--- src/rtl/dff_bank_arbiter_pkg.sv ---
// Shared encodings for dff_bank_arbiter: FSM states and requester IDs.
package dff_bank_arbiter_pkg;

  typedef enum logic [1:0] {
    IDLE    = 2'd0,
    LOAD    = 2'd1,
    DRIVE   = 2'd2,
    RELEASE = 2'd3
  } state_t;

  localparam logic REQ_A = 1'b0;
  localparam logic REQ_B = 1'b1;

endpackage

--- src/rtl/dff_bank_arbiter_bank4.sv ---
// dff_bank4: 4-bit register with clock enable and asynchronous active-high reset to RESET_VALUE.
module dff_bank4 #(
  parameter logic [3:0] RESET_VALUE = 4'b0000
) (
  input  logic       i_clk,
  input  logic       i_rst,
  input  logic       i_ce,
  input  logic [3:0] i_d,
  output logic [3:0] o_q
);

  logic [3:0] r_q;

  always_ff @(posedge i_clk or posedge i_rst) begin
    if (i_rst) begin
      r_q <= RESET_VALUE;
    end else if (i_ce) begin
      r_q <= i_d;
    end
  end

  assign o_q = r_q;

endmodule

--- src/rtl/dff_bank_arbiter.sv ---
// Two-requester arbiter for a shared 4-bit output bank with timed output enable.
// Define DFF_BANK_ARBITER_ROUND_ROBIN_EN for round-robin ties; otherwise A has fixed priority.
module dff_bank_arbiter
  import dff_bank_arbiter_pkg::*;
#(
  parameter int unsigned DRIVE_CYCLES = 3,
  parameter logic [3:0]  RESET_VALUE  = 4'b0000
) (
  input  logic       clk,
  input  logic       rstin,
  input  logic       req_a,
  input  logic [3:0] d_a,
  input  logic       req_b,
  input  logic [3:0] d_b,
  output logic [3:0] q,
  output logic       oe,
  output logic       gnt_a,
  output logic       gnt_b,
  output logic       busy,
  output logic       done,
  output state_t     dbg_state
);

  localparam logic [3:0] CNT_LOAD = 4'(DRIVE_CYCLES - 1);

  // Handshake: a requester raises req and holds it (with stable data while
  // granted) until done pulses; dropping req while granted cancels early.
  state_t     r_state;
  logic [3:0] r_cnt;
  logic       r_oe;
  logic       r_gnt_a;
  logic       r_gnt_b;
  logic       r_busy;
  logic       r_done;
`ifdef DFF_BANK_ARBITER_ROUND_ROBIN_EN
  logic       r_last;
`endif

  logic       w_win_b;
  logic       w_req_own;
  logic       w_bank_ce;
  logic [3:0] w_bank_d;

  always_comb begin
    w_win_b = 1'b0;
`ifdef DFF_BANK_ARBITER_ROUND_ROBIN_EN
    w_win_b = req_b & (~req_a | (r_last == REQ_A));
`else
    w_win_b = req_b & ~req_a;
`endif
  end

  assign w_req_own = r_gnt_a ? req_a : req_b;
  assign w_bank_ce = (r_state == LOAD);
  assign w_bank_d  = r_gnt_b ? d_b : d_a;

  always_ff @(posedge clk or posedge rstin) begin
    if (rstin) begin
      r_state <= IDLE;
      r_cnt   <= 4'd0;
      r_oe    <= 1'b0;
      r_gnt_a <= 1'b0;
      r_gnt_b <= 1'b0;
      r_busy  <= 1'b0;
      r_done  <= 1'b0;
`ifdef DFF_BANK_ARBITER_ROUND_ROBIN_EN
      r_last  <= REQ_B;
`endif
    end else begin
      case (r_state)
        IDLE: begin
          if (req_a || req_b) begin
            r_gnt_a <= ~w_win_b;
            r_gnt_b <= w_win_b;
            r_busy  <= 1'b1;
            r_state <= LOAD;
          end
        end
        LOAD: begin
          r_cnt   <= CNT_LOAD;
          r_oe    <= 1'b1;
          r_state <= DRIVE;
        end
        DRIVE: begin
          if ((r_cnt == 4'd0) || !w_req_own) begin
            r_oe    <= 1'b0;
            r_gnt_a <= 1'b0;
            r_gnt_b <= 1'b0;
            r_done  <= 1'b1;
            r_state <= RELEASE;
`ifdef DFF_BANK_ARBITER_ROUND_ROBIN_EN
            r_last  <= r_gnt_b ? REQ_B : REQ_A;
`endif
          end else begin
            r_cnt <= r_cnt - 4'd1;
          end
        end
        RELEASE: begin
          r_done  <= 1'b0;
          r_busy  <= 1'b0;
          r_state <= IDLE;
        end
        default: r_state <= IDLE;
      endcase
    end
  end

  dff_bank4 #(
    .RESET_VALUE(RESET_VALUE)
  ) u_bank (
    .i_clk(clk),
    .i_rst(rstin),
    .i_ce (w_bank_ce),
    .i_d  (w_bank_d),
    .o_q  (q)
  );

  assign oe        = r_oe;
  assign gnt_a     = r_gnt_a;
  assign gnt_b     = r_gnt_b;
  assign busy      = r_busy;
  assign done      = r_done;
  assign dbg_state = r_state;

endmodule
--- config.mk ---
export PLATFORM = ihp-sg13g2
export DESIGN_NAME = dff_bank_arbiter
export DESIGN_NICKNAME = d
export VERILOG_FILES = /design/src/rtl/dff_bank_arbiter_pkg.sv /design/src/rtl/dff_bank_arbiter_bank4.sv /design/src/rtl/dff_bank_arbiter.sv
export SDC_FILE = /design/constraint.sdc
export NUM_CORES = 1
export LEC_CHECK = 0
export CAP_MARGIN = 20
export CORE_AREA = 18 18 81 84
export DETAILED_ROUTE_END_ITERATION = 7
export DIE_AREA = 0 0 99 102
export DONT_BUFFER_PORTS = 1
export REMOVE_ABC_BUFFERS = 1
export SLEW_MARGIN = 5
export SYNTH_ARGS = -nofsm -noshare
export SYNTH_HDL_FRONTEND = slang
export SYNTH_SLANG_ARGS = --single-unit
--- constraint.sdc ---
create_clock -name clk -period 1 [get_ports clk]
set_input_delay 0.05 -clock clk [delete_from_list [all_inputs] [get_ports clk]]
set_output_delay 0.05 -clock clk [all_outputs]
set_load 0.005 [all_outputs]
# Word-level counts from Yosys, hierarchy flattened
# Index checks and enable logic that the tools add are counted.
# Widths: inputs -> output; s select.
[classes] add_sub_neg=1 shifts=0 mux=17 n_mul=0 bitwise=3 n_div=0 n_eq_ne=6 n_reduce_logical=15 magnitude_cmp=0
[op_table] op="$pmux 1 s2" n=5
[op_table] op="$reduce_and 2->1" n=5
[op_table] op="$mux 4" n=2
[op_table] op="$pmux 2 s4" n=1
[op_table] op="$pmux 4 s2" n=1
[op_table] op="$reduce_bool 2->1" n=4
[op_table] op="$mux 1" n=6
[op_table] op="$ne 2x2->1 const B" n=3
[op_table] op="$eq 2x2->1 const B" n=2
[op_table] op="$logic_not 4->1" n=1
[op_table] op="$mux 2" n=2
[op_table] op="$sub 4x1->4 const B" n=1
[op_table] op="$reduce_and 3->1" n=1
[op_table] op="$eq 2x1->1 const B" n=1
[op_table] op="$logic_not 2->1" n=1
[op_table] op="$logic_or 1x1->1" n=2
[op_table] op="$not 1->1" n=2
[op_table] op="$and 1x1->1" n=1
[op_table] op="$logic_not 1->1" n=1
[totals] latch_bits=0 register_bits=15 romBits=0 mem_bits_rw=0 wordCells=50 mem_count=0 out_inout_bits=11

# Longest topological paths before layout
# Gate-level depths: netlist of the first run.
[logic_depth] word_depth=5 depth_mapped=4 depth_no_buf=3

# By module
# A second synthesis of the first run with hierarchy kept.
[unflattened] hier_cells=78 area_unflattened_um2=1384.2
[by_module_without_submodules] mod="dff_bank_arbiter" n_inst=1 area_per_inst_um2=1110.3 cells_each=69
[by_module_without_submodules] mod="dff_bank4" n_inst=1 area_per_inst_um2=274.0 cells_each=9

# Worst setup path before layout of the first run
# No wires, ideal clock.
[synth_timing] path_type="reg-to-reg" from="reg r_gnt_a, in the netlist gnt_a" to="reg r_done, in the netlist done" arrival_time_ns=0.648 slack_ns=0.226 t_required_ns=0.874 path_stages_with_launch=5 setup_ns=0.126 cell_sequence="dfrbpq_1 mux2_1 buf_2 a21o_1 a22oi_1"
[synth_between] elab_chain_len=5
[synth_rtl] item="from (decl)" line_no="dff_bank_arbiter.sv:31" text="logic r_gnt_a;"
[synth_rtl] item="from (signal assigned)" line_no="dff_bank_arbiter.sv:73" text="r_gnt_a <= ~w_win_b;"
[synth_rtl] item="$mux 1" line_no="dff_bank_arbiter.sv:53" text="assign w_req_own = r_gnt_a ? req_a : req_b;"
[synth_rtl] item="$logic_not 1->1" line_no="dff_bank_arbiter.sv:85" text="if ((r_cnt == 4'd0) || !w_req_own) begin"
[synth_rtl] item="$logic_or 1x1->1" line_no="dff_bank_arbiter.sv:85"
[synth_rtl] item="$ne 2x2->1 (no source line)"
[synth_rtl] item="$reduce_and 2->1 (no source line)"
[synth_rtl] item="to (signal assigned)" line_no="dff_bank_arbiter.sv:65" text="r_done <= 1'b0;"
[synth_rtl] item="to (signal assigned)" line_no="dff_bank_arbiter.sv:89" text="r_done <= 1'b1;"
[synth_rtl] item="to (signal assigned)" line_no="dff_bank_arbiter.sv:99" text="r_done <= 1'b0;"
[synth_rtl] item="to (decl)" line_no="dff_bank_arbiter.sv:34" text="logic r_done;"
# No other way between the ends.
# A chain may end at the register's enable or synchronous reset.

# Final worst setup path of the first run
[layout_timing] from="reg r_gnt_a, in the netlist gnt_a" to="reg r_cnt[0]"
[layout_between] elab_chain_len=5
[layout_rtl] item="$mux 1" line_no="dff_bank_arbiter.sv:53"
[layout_rtl] item="$logic_not 1->1" line_no="dff_bank_arbiter.sv:85"
[layout_rtl] item="$logic_or 1x1->1" line_no="dff_bank_arbiter.sv:85"
[layout_rtl] item="$ne 2x2->1 (no source line)"
[layout_rtl] item="$reduce_and 2->1 (no source line)"
[layout_rtl] item="to (signal assigned)" line_no="dff_bank_arbiter.sv:95" text="r_cnt <= r_cnt - 4'd1;"
[layout_rtl] item="to (decl)" line_no="dff_bank_arbiter.sv:29" text="logic [3:0] r_cnt;"
# No other way between the ends.

==> results of run 1 <==
report_power, final:
| part | switching, W | internal [W] |
|---|---|---|
| registers | 0.000159 | 0.00116 |
| clock network | 0.000137 | 0.000102 |
| logic | 0.000334 | 0.000246 |
| total | 0.000629 | 0.00150 |
worst paths after layout:
check | startpoint | to | slack, ns | cells after the start
setup / recovery | gnt_a$_DFFE_PP0P_ | r_cnt[0]$_DFFE_PP0P_ | 0.11 | 4
hold / removal | d_b[0] | u_bank.o_q[0]$_DFFE_PP0P_ | 0.03 | 2
setup reg to reg | gnt_a$_DFFE_PP0P_ | r_cnt[0]$_DFFE_PP0P_ | 0.11 | 4
hold reg to reg | done$_DFFE_PP0P_ | done$_DFFE_PP0P_ | 0.31 | 2
max in group asynchronous | rstin | u_bank.o_q[3]$_DFFE_PP0P_ | 0.67 | 2
min in group asynchronous | rstin | r_cnt[0]$_DFFE_PP0P_ | 0.12 | 1
worst reg2reg max path: stages, from the launching register on:
cell,delay [ns]
dfrbpq_1,0.21
mux2_1,0.21
buf_1,0.14
nand4_1,0.13
nand3_1,0.07
sequential cells by signal (all words and copies together) (netlist names):
name / count
busy: 1
dbg_state: 2
done: 1
gnt_a: 1
gnt_b: 1
oe: 1
r_cnt: 4
u_bank.o_q: 4
area by class of cell:
cell class	instances	share of cell area, %
clock inverters	1	0.365
clock buffers	5	3.04
flip-flops and latches	15	49.3
multi-input cells	62	39.4
inverters	8	2.92
repair buffers	10	4.99
stage by stage:
step,setup slack [ns],hold slack [ns],total power (W)
floorplan,0.200,0.192,0.00169
global route,0.0342,0.0160,0.00231
global placement,0.148,0.202,0.00190
CTS,0.112,0.0118,0.00216
finish,0.114,0.0267,0.00213
detailed placement,0.129,0.205,0.00192
kinds of logic (layout without fill, tap and decap cells):
kind of cell           count (synthesis)  count (layout)  synth area share, %
buffers and inverters                 13              24                 6.54
AO/OA/AOI/OAI                         25              25                 17.2
AND/OR/NAND/NOR                       35              35                 22.1
XOR/XNOR                               1               1                 1.03
flip-flops                            15              15                 51.9
multiplexers                           1               1                 1.28
metal layers:
layer   vias to the layer above  share of wire (%)
Metal5                        -                  0
Metal4                        0                3.0
Metal3                       21                 49
Metal2                      270                 48
Metal1                      340                  -
Yosys cell counts:
| library cell | instances | area [um2] |
|---|---|---|
| buf_1 | 1 | 7.26 |
| mux2_1 | 1 | 18.1 |
| a22oi_1 | 1 | 10.8 |
| xor2_1 | 1 | 14.5 |
| a21oi_1 | 15 | 136 |
| and2_1 | 2 | 18.1 |
| o21ai_1 | 5 | 45.4 |
| buf_2 | 3 | 27.2 |
| or2_1 | 1 | 9.07 |
| nand2_1 | 6 | 43.5 |
| nor2b_1 | 8 | 72.6 |
| a21o_1 | 4 | 50.8 |
| buf_4 | 1 | 14.5 |
| nor2b_2 | 1 | 12.7 |
| nor2_1 | 7 | 50.8 |
| or4_1 | 1 | 14.5 |
| nand4_1 | 5 | 54.4 |
| dfrbpq_1 | 15 | 735 |
| inv_1 | 8 | 43.5 |
| nor3_1 | 1 | 9.07 |
| nand3_1 | 3 | 27.2 |
==> impl_metrics.env, run 1 <==
export IMPL_outcome="complete, no violations"
export IMPL_critPathKind="reg2reg"
export IMPL_synthCells=90
export IMPL_max_cap_violations=0
export IMPL_use_metal4_pct=0
export IMPL_dpl_cell_count=95
export IMPL_layout_common_cells="15 x a21oi_1, 15 x dfrbpq_1, 9 x inv_1, 9 x buf_1, 8 x nor2b_1"
export IMPL_layoutNonFillerInstCount=101
export IMPL_worstPathArrival_ns=0.95
export IMPL_antenna_found_initial=0
export IMPL_pwr_density_cell_nw_per_um2=1430
export IMPL_n_fill_cell=262
export IMPL_cts_root_buf="buf_2"
export IMPL_dp_hpwl_um=2030
export IMPL_grtUsagemetal3_pct=6.87
export IMPL_utilization_pct=37.2
export IMPL_multiInputGateArea_um2=588
export IMPL_grt_busiest_layer="Metal2"
export IMPL_worstPathCellList="mux2_1 > buf_1 > nand4_1 > nand3_1"
export IMPL_io_pins=23
export IMPL_placed_area_um2=1440
export IMPL_critPathSlowestCell="dfrbpq_1"
export IMPL_fp_dieW_um=99
export IMPL_ctsLongestPathBuffers=2
export IMPL_dr_total_vias=631
export IMPL_cts_resized=0
export IMPL_dr_pass1_iters=4
export IMPL_max_slew_worst_pin_slew_ns=0.234
export IMPL_post_drt_wl_per_cell_um=25.2
export IMPL_hold_viol_final=0
export IMPL_syn_area_um2=1420
export IMPL_power_leakage_nw=162
export IMPL_final_nets=114
export IMPL_critPathCaptureType="register"
export IMPL_drive_gt1_share_pct=6.93
export IMPL_grt_pass1_vias=642
export IMPL_period_minus_slack_ns=0.886
export IMPL_postCtsSetupRepairBufs=0
export IMPL_fin_worst_skew_ns=0.00473
export IMPL_relSlewSlack_pct=90.7
export IMPL_taps=0
export IMPL_gp_congestion=0.478
export IMPL_grt_ovfl_total=0
export IMPL_drt_iter0_drc=103
export IMPL_drv_fanout=0
export IMPL_cts_buffers_inserted=5
export IMPL_crit_path_start_kind="register"
export IMPL_fin_crit_sh_pct=88.6
export IMPL_cts_sinks=15
export IMPL_cp_num_buf_inv=1
export IMPL_drc=0
export IMPL_slew_violations=0
export IMPL_core_area_um2=4010
export IMPL_vias_per_cell=6.25
export IMPL_antenna_cells=0
export IMPL_drt_metal2_wl_um=1230
export IMPL_wl_um=2540
export IMPL_peakVddDrop_uv=8380
export IMPL_synth_cell_types=21
export IMPL_cp_max_fo=6
export IMPL_finalSetupTns_ns=0
export IMPL_die_h_um=102
export IMPL_syn2layout_area_growth_pct=5.38
export IMPL_cts_tree="built"
export IMPL_regArea_um2=735
export IMPL_cp_required_ns=1.06
export IMPL_cp_top_family="flip-flops"
export IMPL_portBuffers=0
export IMPL_fmax_mhz=1130
export IMPL_ys_warn_count=1
export IMPL_core_rowCount=17
export IMPL_htree_levels=2
export IMPL_clk_latency_ns=0.18
export IMPL_grt_pass1_wl_um=4300
export IMPL_dieArea_um2=10100
export IMPL_use_metal2_pct=9.54
export IMPL_wl_metal3_um=1240
export IMPL_cts_hold_buf=0
export IMPL_seq_area_frac_synth_pct=51.9
export IMPL_ant_nets=0
export IMPL_rsz0062_at_grt="false"
export IMPL_hold_path_class="in2reg"
export IMPL_ys_ff_latch=15
export IMPL_wl_metal4_um=76
export IMPL_final_area_um2=1490
export IMPL_critical_path_max_stage_delay_ns=0.21
export IMPL_setup_violations=0
export IMPL_grt_total_usage_pct=4.05
export IMPL_grt_max_degree=9
export IMPL_start_util_pct=35.3
export IMPL_avgSynthCellArea_um2=15.7
export IMPL_clk_pin_slew_ns=0.05
(Power assumes the default switching activity.)
==> inputs of run 2 (changes only) <==
Settings changed: CORE_AREA 18 18 81 84 to 25 25 88 91, DIE_AREA 0 0 99 102 to 0 0 113 116, HOLD_SLACK_MARGIN set to 0.15.
Clock period 1 ns to 0.8 ns, I/O delays scaled along.
==> run 2 against run 1 <==
Against the previous run: critical path type unchanged; fmax is 5.3% higher; die area is 30% higher; non-clock buffer count is 20 higher; largest cell class unchanged; the flow now finishes with violations (negative setup slack); via count is 22% higher; global-route usage is 0.64 points lower.
==> impl_metrics.env, run 2 (synthesized netlist as in run 1, its figures left out) <==
export IMPL_outcome="complete, but fails checks"
export IMPL_violations="negative setup slack"
export IMPL_relSlewSlack_pct=94.2
export IMPL_die_h_um=116
export IMPL_n_fill_cell=236
export IMPL_ant_nets=0
export IMPL_max_slew_worst_pin_slew_ns=0.146
export IMPL_cts_root_buf="buf_2"
export IMPL_wl_um=3150
export IMPL_use_metal2_pct=7.38
export IMPL_start_util_pct=35.3
export IMPL_cp_max_fo=5
export IMPL_peakVddDrop_uv=6810
export IMPL_hold_path_class="reg2reg"
export IMPL_power_frac_seq_pct=56.4
export IMPL_grt_busiest_layer="Metal2"
export IMPL_gp_congestion=0.529
export IMPL_cp_required_ns=0.85
export IMPL_dieArea_um2=13100
export IMPL_fin_ws_ns=-0.0417
export IMPL_period_minus_slack_ns=0.842
export IMPL_cts_buffers_inserted=5
export IMPL_use_metal4_pct=0
export IMPL_fin_crit_sh_pct=105
export IMPL_fmax_mhz=1190
export IMPL_portBuffers=0
export IMPL_core_rowCount=17
export IMPL_rsz0062_at_grt="true"
export IMPL_grt_ovfl_total=0
export IMPL_utilization_pct=45.1
export IMPL_taps=0
export IMPL_syn2layout_area_growth_pct=27.7
export IMPL_cts_sinks=15
export IMPL_grt_pass1_vias=725
export IMPL_startpoint="r_cnt[1]$_DFFE_PP0P_"
export IMPL_setup_violations=6
export IMPL_drv_fanout=0
export IMPL_ctsLongestPathBuffers=2
export IMPL_grt_max_degree=9
export IMPL_antenna_found_initial=0
export IMPL_critPathKind="reg2reg"
export IMPL_layout_common_cells="12 x a21oi_1, 12 x dfrbpq_1, 12 x dlygate4sd3_1, 12 x buf_1, 9 x buf_2"
export IMPL_p_comb_share_pct=33.2
export IMPL_post_drt_wl_per_cell_um=26.0
export IMPL_final_area_um2=1810
export IMPL_swShare_pct=30.3
export IMPL_grt_pass1_wl_um=4750
export IMPL_placed_area_um2=1500
export IMPL_hold_viol_final=0
export IMPL_switching_power_w=0.000881
export IMPL_dr_total_vias=769
export IMPL_grtUsagemetal3_pct=6.30
export IMPL_power_leakage_nw=150
export IMPL_core_area_um2=4010
export IMPL_clk_pin_slew_ns=0.06
export IMPL_critPathCaptureType="register"
export IMPL_holdCritStartpoint="done$_DFFE_PP0P_"
export IMPL_worstPathArrival_ns=0.89
export IMPL_dr_pass1_iters=4
export IMPL_io_pins=23
export IMPL_max_cap_violations=0
export IMPL_finalSetupTns_ns=-0.0981
export IMPL_fp_dieW_um=113
export IMPL_p_int_w=0.00203
export IMPL_pwr_density_cell_nw_per_um2=1610
export IMPL_r2r_start="r_cnt[1]$_DFFE_PP0P_"
export IMPL_clkPwrFrac_pct=10.4
export IMPL_grt_total_usage_pct=3.41
export IMPL_fin_worst_skew_ns=0.00931
export IMPL_drt_iter0_drc=50
export IMPL_drive_gt1_share_pct=17.4
export IMPL_antenna_cells=0
export IMPL_vias_per_cell=6.36
export IMPL_htree_levels=2
export IMPL_dp_hpwl_um=2270
export IMPL_cts_tree="built"
export IMPL_slew_violations=0
export IMPL_clk_latency_ns=0.18
export IMPL_drc=0
export IMPL_crit_path_start_kind="register"
export IMPL_final_nets=134
-- run 2: area by class of cell --
type	count	area, um2	share of cell area [%]
Clock buffer	5	45.4	2.51
Clock inverter	1	5.44	0.301
Sequential cell	15	740	41.0
Inverter	8	45.4	2.51
Timing Repair Buffer	30	357	19.8
Multi-Input combinational cell	62	613	33.9
-- run 2: metrics by stage --
step / setup slack (ns) / cells / hold WS (ns) / power (W)
2_1_floorplan: -0.000340 / 85 / 0.182 / 0.00212
3_3_place_gp: 0.0251 / 99 / 0.195 / 0.00246
3_5_place_dp: 0.00695 / 99 / 0.201 / 0.00249
4_1_cts: -0.00108 / 118 / -0.00844 / 0.00285
5_1_grt: -0.0736 / 121 / 0.355 / 0.00311
6_report: -0.0417 / 121 / 0.322 / 0.00291
-- run 2: path summary, 6_finish.rpt --
check / end / slack [ns] / cells after the start
max reg2reg: oe$_DFFE_PP0P_ / -0.04 / 4
min in group asynchronous: gnt_b$_DFFE_PP0P_ / 0.47 / 2
max in group asynchronous: oe$_DFFE_PP0P_ / 0.12 / 3
min reg2reg: done$_DFFE_PP0P_ / 0.32 / 2
min: done$_DFFE_PP0P_ / 0.32 / 2
max: oe$_DFFE_PP0P_ / -0.04 / 4
-- run 2: timing repair --
| item | in CTS | in global routing |
|---|---|---|
| setup endpoints to repair | 3 | 14 |
| pin swaps | 2 | 5 |
| hold buffers | 10 | 2 |
| gates resized for setup | 2 | 8 |
| setup buffers | 3 | 1 |
| hold endpoints to repair | 12 | 2 |
-- run 2: layer usage --
layer,wire (um),part of all wire [%]
Metal3,1540,49
Metal4,175,5.6
Metal5,0,0
Metal2,1430,46
-- run 2: power by group through the flow --
stage	Combinational [W]	Sequential [W]	Clock, W
floorplan	0.000468	0.00165	0
global placement	0.000817	0.00165	0
detailed placement	0.000837	0.00165	0
CTS	0.000900	0.00164	0.000309
global route	0.00108	0.00168	0.000346
finish	0.000966	0.00164	0.000303
-- run 2: critical path, stage by stage (launching register included) --
cell	delay, ns
dfrbpq_2	0.20
or4_1	0.26
buf_1	0.10
a21oi_2	0.06
a21oi_1	0.08
==> inputs of run 3 (changes only) <==
Settings changed: MAX_ROUTING_LAYER set to Metal4.
==> run 3 against run 2 <==
Against the previous run: the run still ends with negative setup slack unresolved; combinational power decreased by 0.5%; via count fell by 0.13%; wire length increased by 1.1%; critical path depth unchanged; sequential share of layout area rose by 0.74 points; worst setup slack got worse by 0.018 ns; worst hold slack got worse by 0.32 ns; largest cell class unchanged; largest power group unchanged; highest routed layer unchanged.
==> impl_metrics.env, run 3 (synthesized netlist as in run 1, its figures left out) <==
export IMPL_max_cap_violations=0
export IMPL_peakVddDrop_uv=6950
export IMPL_clk_pin_slew_ns=0.06
export IMPL_dp_hpwl_um=2270
export IMPL_cts_tree="built"
export IMPL_vias_per_cell=6.45
export IMPL_drive_gt1_share_pct=16.0
export IMPL_ant_nets=0
export IMPL_hold_path_class="in2reg"
export IMPL_fmax_mhz=1160
export IMPL_cp_required_ns=0.84
export IMPL_cts_sinks=15
export IMPL_r2r_start="r_cnt[1]$_DFFE_PP0P_"
export IMPL_ctsLongestPathBuffers=2
export IMPL_critPathCaptureType="register"
export IMPL_dieArea_um2=13100
export IMPL_crit_path_start_kind="register"
export IMPL_fp_dieW_um=113
export IMPL_grt_pass1_wl_um=4800
export IMPL_fin_crit_sh_pct=107
export IMPL_period_minus_slack_ns=0.859
export IMPL_portBuffers=0
export IMPL_rsz0062_at_grt="true"
export IMPL_htree_levels=2
export IMPL_holdCritStartpoint="req_a"
export IMPL_relSlewSlack_pct=94.0
export IMPL_setup_violations=4
export IMPL_max_slew_worst_pin_slew_ns=0.151
export IMPL_clk_latency_ns=0.18
export IMPL_r2r_cells=4
export IMPL_hold_end="gnt_a$_DFFE_PP0P_"
export IMPL_fin_worst_skew_ns=0.0131
export IMPL_gp_congestion=0.657
export IMPL_wl_um=3180
export IMPL_hold_viol_final=0
export IMPL_layout_common_cells="13 x dfrbpq_1, 12 x a21oi_1, 12 x buf_1"
export IMPL_reg2reg_to="oe$_DFFE_PP0P_"
export IMPL_syn2layout_area_growth_pct=25.1
export IMPL_drv_fanout=0
export IMPL_hold_path_cell_count=2
export IMPL_drc=0
export IMPL_power_leakage_nw=151
export IMPL_die_h_um=116
export IMPL_final_nets=132
export IMPL_dp_slack_ns=0.00695
export IMPL_grt_pass1_vias=729
export IMPL_antenna_cells=0
export IMPL_post_drt_wl_per_cell_um=26.7
export IMPL_violations="negative setup slack"
export IMPL_final_area_um2=1770
export IMPL_dr_pass1_iters=4
export IMPL_grt_ovfl_total=0
export IMPL_outcome="complete, but fails checks"
export IMPL_slew_violations=0
export IMPL_totalPowerFinal_w=0.00291
export IMPL_grt_max_degree=9
export IMPL_pwr_density_cell_nw_per_um2=1650
export IMPL_cp_max_fo=5
export IMPL_start_util_pct=35.3
export IMPL_placed_area_um2=1500
export IMPL_taps=0
export IMPL_reg2reg_slack_ns=-0.06
export IMPL_cts_hold_buf=10
export IMPL_drt_iter0_drc=55
export IMPL_cts_buffers_inserted=5
export IMPL_fin_ws_ns=-0.0595
export IMPL_cts_root_buf="buf_2"
export IMPL_layout_commonest_cell="dfrbpq_1"
export IMPL_grt_total_usage_pct=4.73
export IMPL_antenna_found_initial=0
export IMPL_worstPathArrival_ns=0.90
export IMPL_io_pins=23
export IMPL_critPathKind="reg2reg"
export IMPL_dr_total_vias=768
export IMPL_core_rowCount=17
export IMPL_core_area_um2=4010
[run 3: metal layers]
layer	global-route usage, %	wire, um	up-vias
Metal5	-	0	-
Metal4	0	140	0
Metal3	6.27	1510	33
Metal2	7.52	1530	360
Metal1	-	-	375
[run 3: where the power goes]
part,switching [W],internal (W),total [W]
clock,0.000183,0.000128,0.000311
combinational,0.000521,0.000440,0.000961
sequential,0.000191,0.00145,0.00164
total,0.000896,0.00202,0.00291
[run 3: worst max path at each step]
stage	from	endpoint	slack (ns)	cells past startpoint
floorplan	dbg_state[0]$_DFFE_PP0P_	r_cnt[3]$_DFFE_PP0P_	-0.0003	3
global placement	r_cnt[3]$_DFFE_PP0P_	done$_DFFE_PP0P_	0.03	3
detailed placement	r_cnt[3]$_DFFE_PP0P_	dbg_state[0]$_DFFE_PP0P_	0.007	3
CTS	dbg_state[0]$_DFFE_PP0P_	r_cnt[2]$_DFFE_PP0P_	-0.001	3
global route	r_cnt[1]$_DFFE_PP0P_	oe$_DFFE_PP0P_	-0.08	4
finish	r_cnt[1]$_DFFE_PP0P_	oe$_DFFE_PP0P_	-0.06	4
[run 3: metrics by stage]
stage / util (%) / hold WS [ns] / std cells / TNS (ns)
final: 44.2 / 0.00701 / 119 / -0.0873
after global routing: 44.2 / -0.0151 / 119 / -0.276
after floorplan: - / 0.182 / 85 / -0.000340
after global placement: 37.3 / 0.195 / 99 / 0
after CTS: 43.4 / -0.00844 / 118 / -0.00216
after detailed placement: 37.3 / 0.201 / 99 / 0
[run 3: critical path, stage by stage, from the launching register on]
cell and delay, ns:
dfrbpq_2 0.21, or4_1 0.26, buf_1 0.10, a21oi_2 0.07
a21oi_1 0.09
[run 3: area by class of cell]
class / instances / area, um2
flip-flops and latches: 15 / 738
multi-input cells: 62 / 613
clock inverters: 1 / 5.44
clock buffers: 5 / 45.4
fillers: 239 / 2240
repair buffers: 28 / 325
inverters: 8 / 43.5
[run 3: what timing repair did]
item                       CTS  global route
setup buffers                3             1
hold endpoints to repair    12             2
setup endpoints to repair    3            14
pin swaps                    2             6
cloned                       0             0
gates resized for setup      2             6
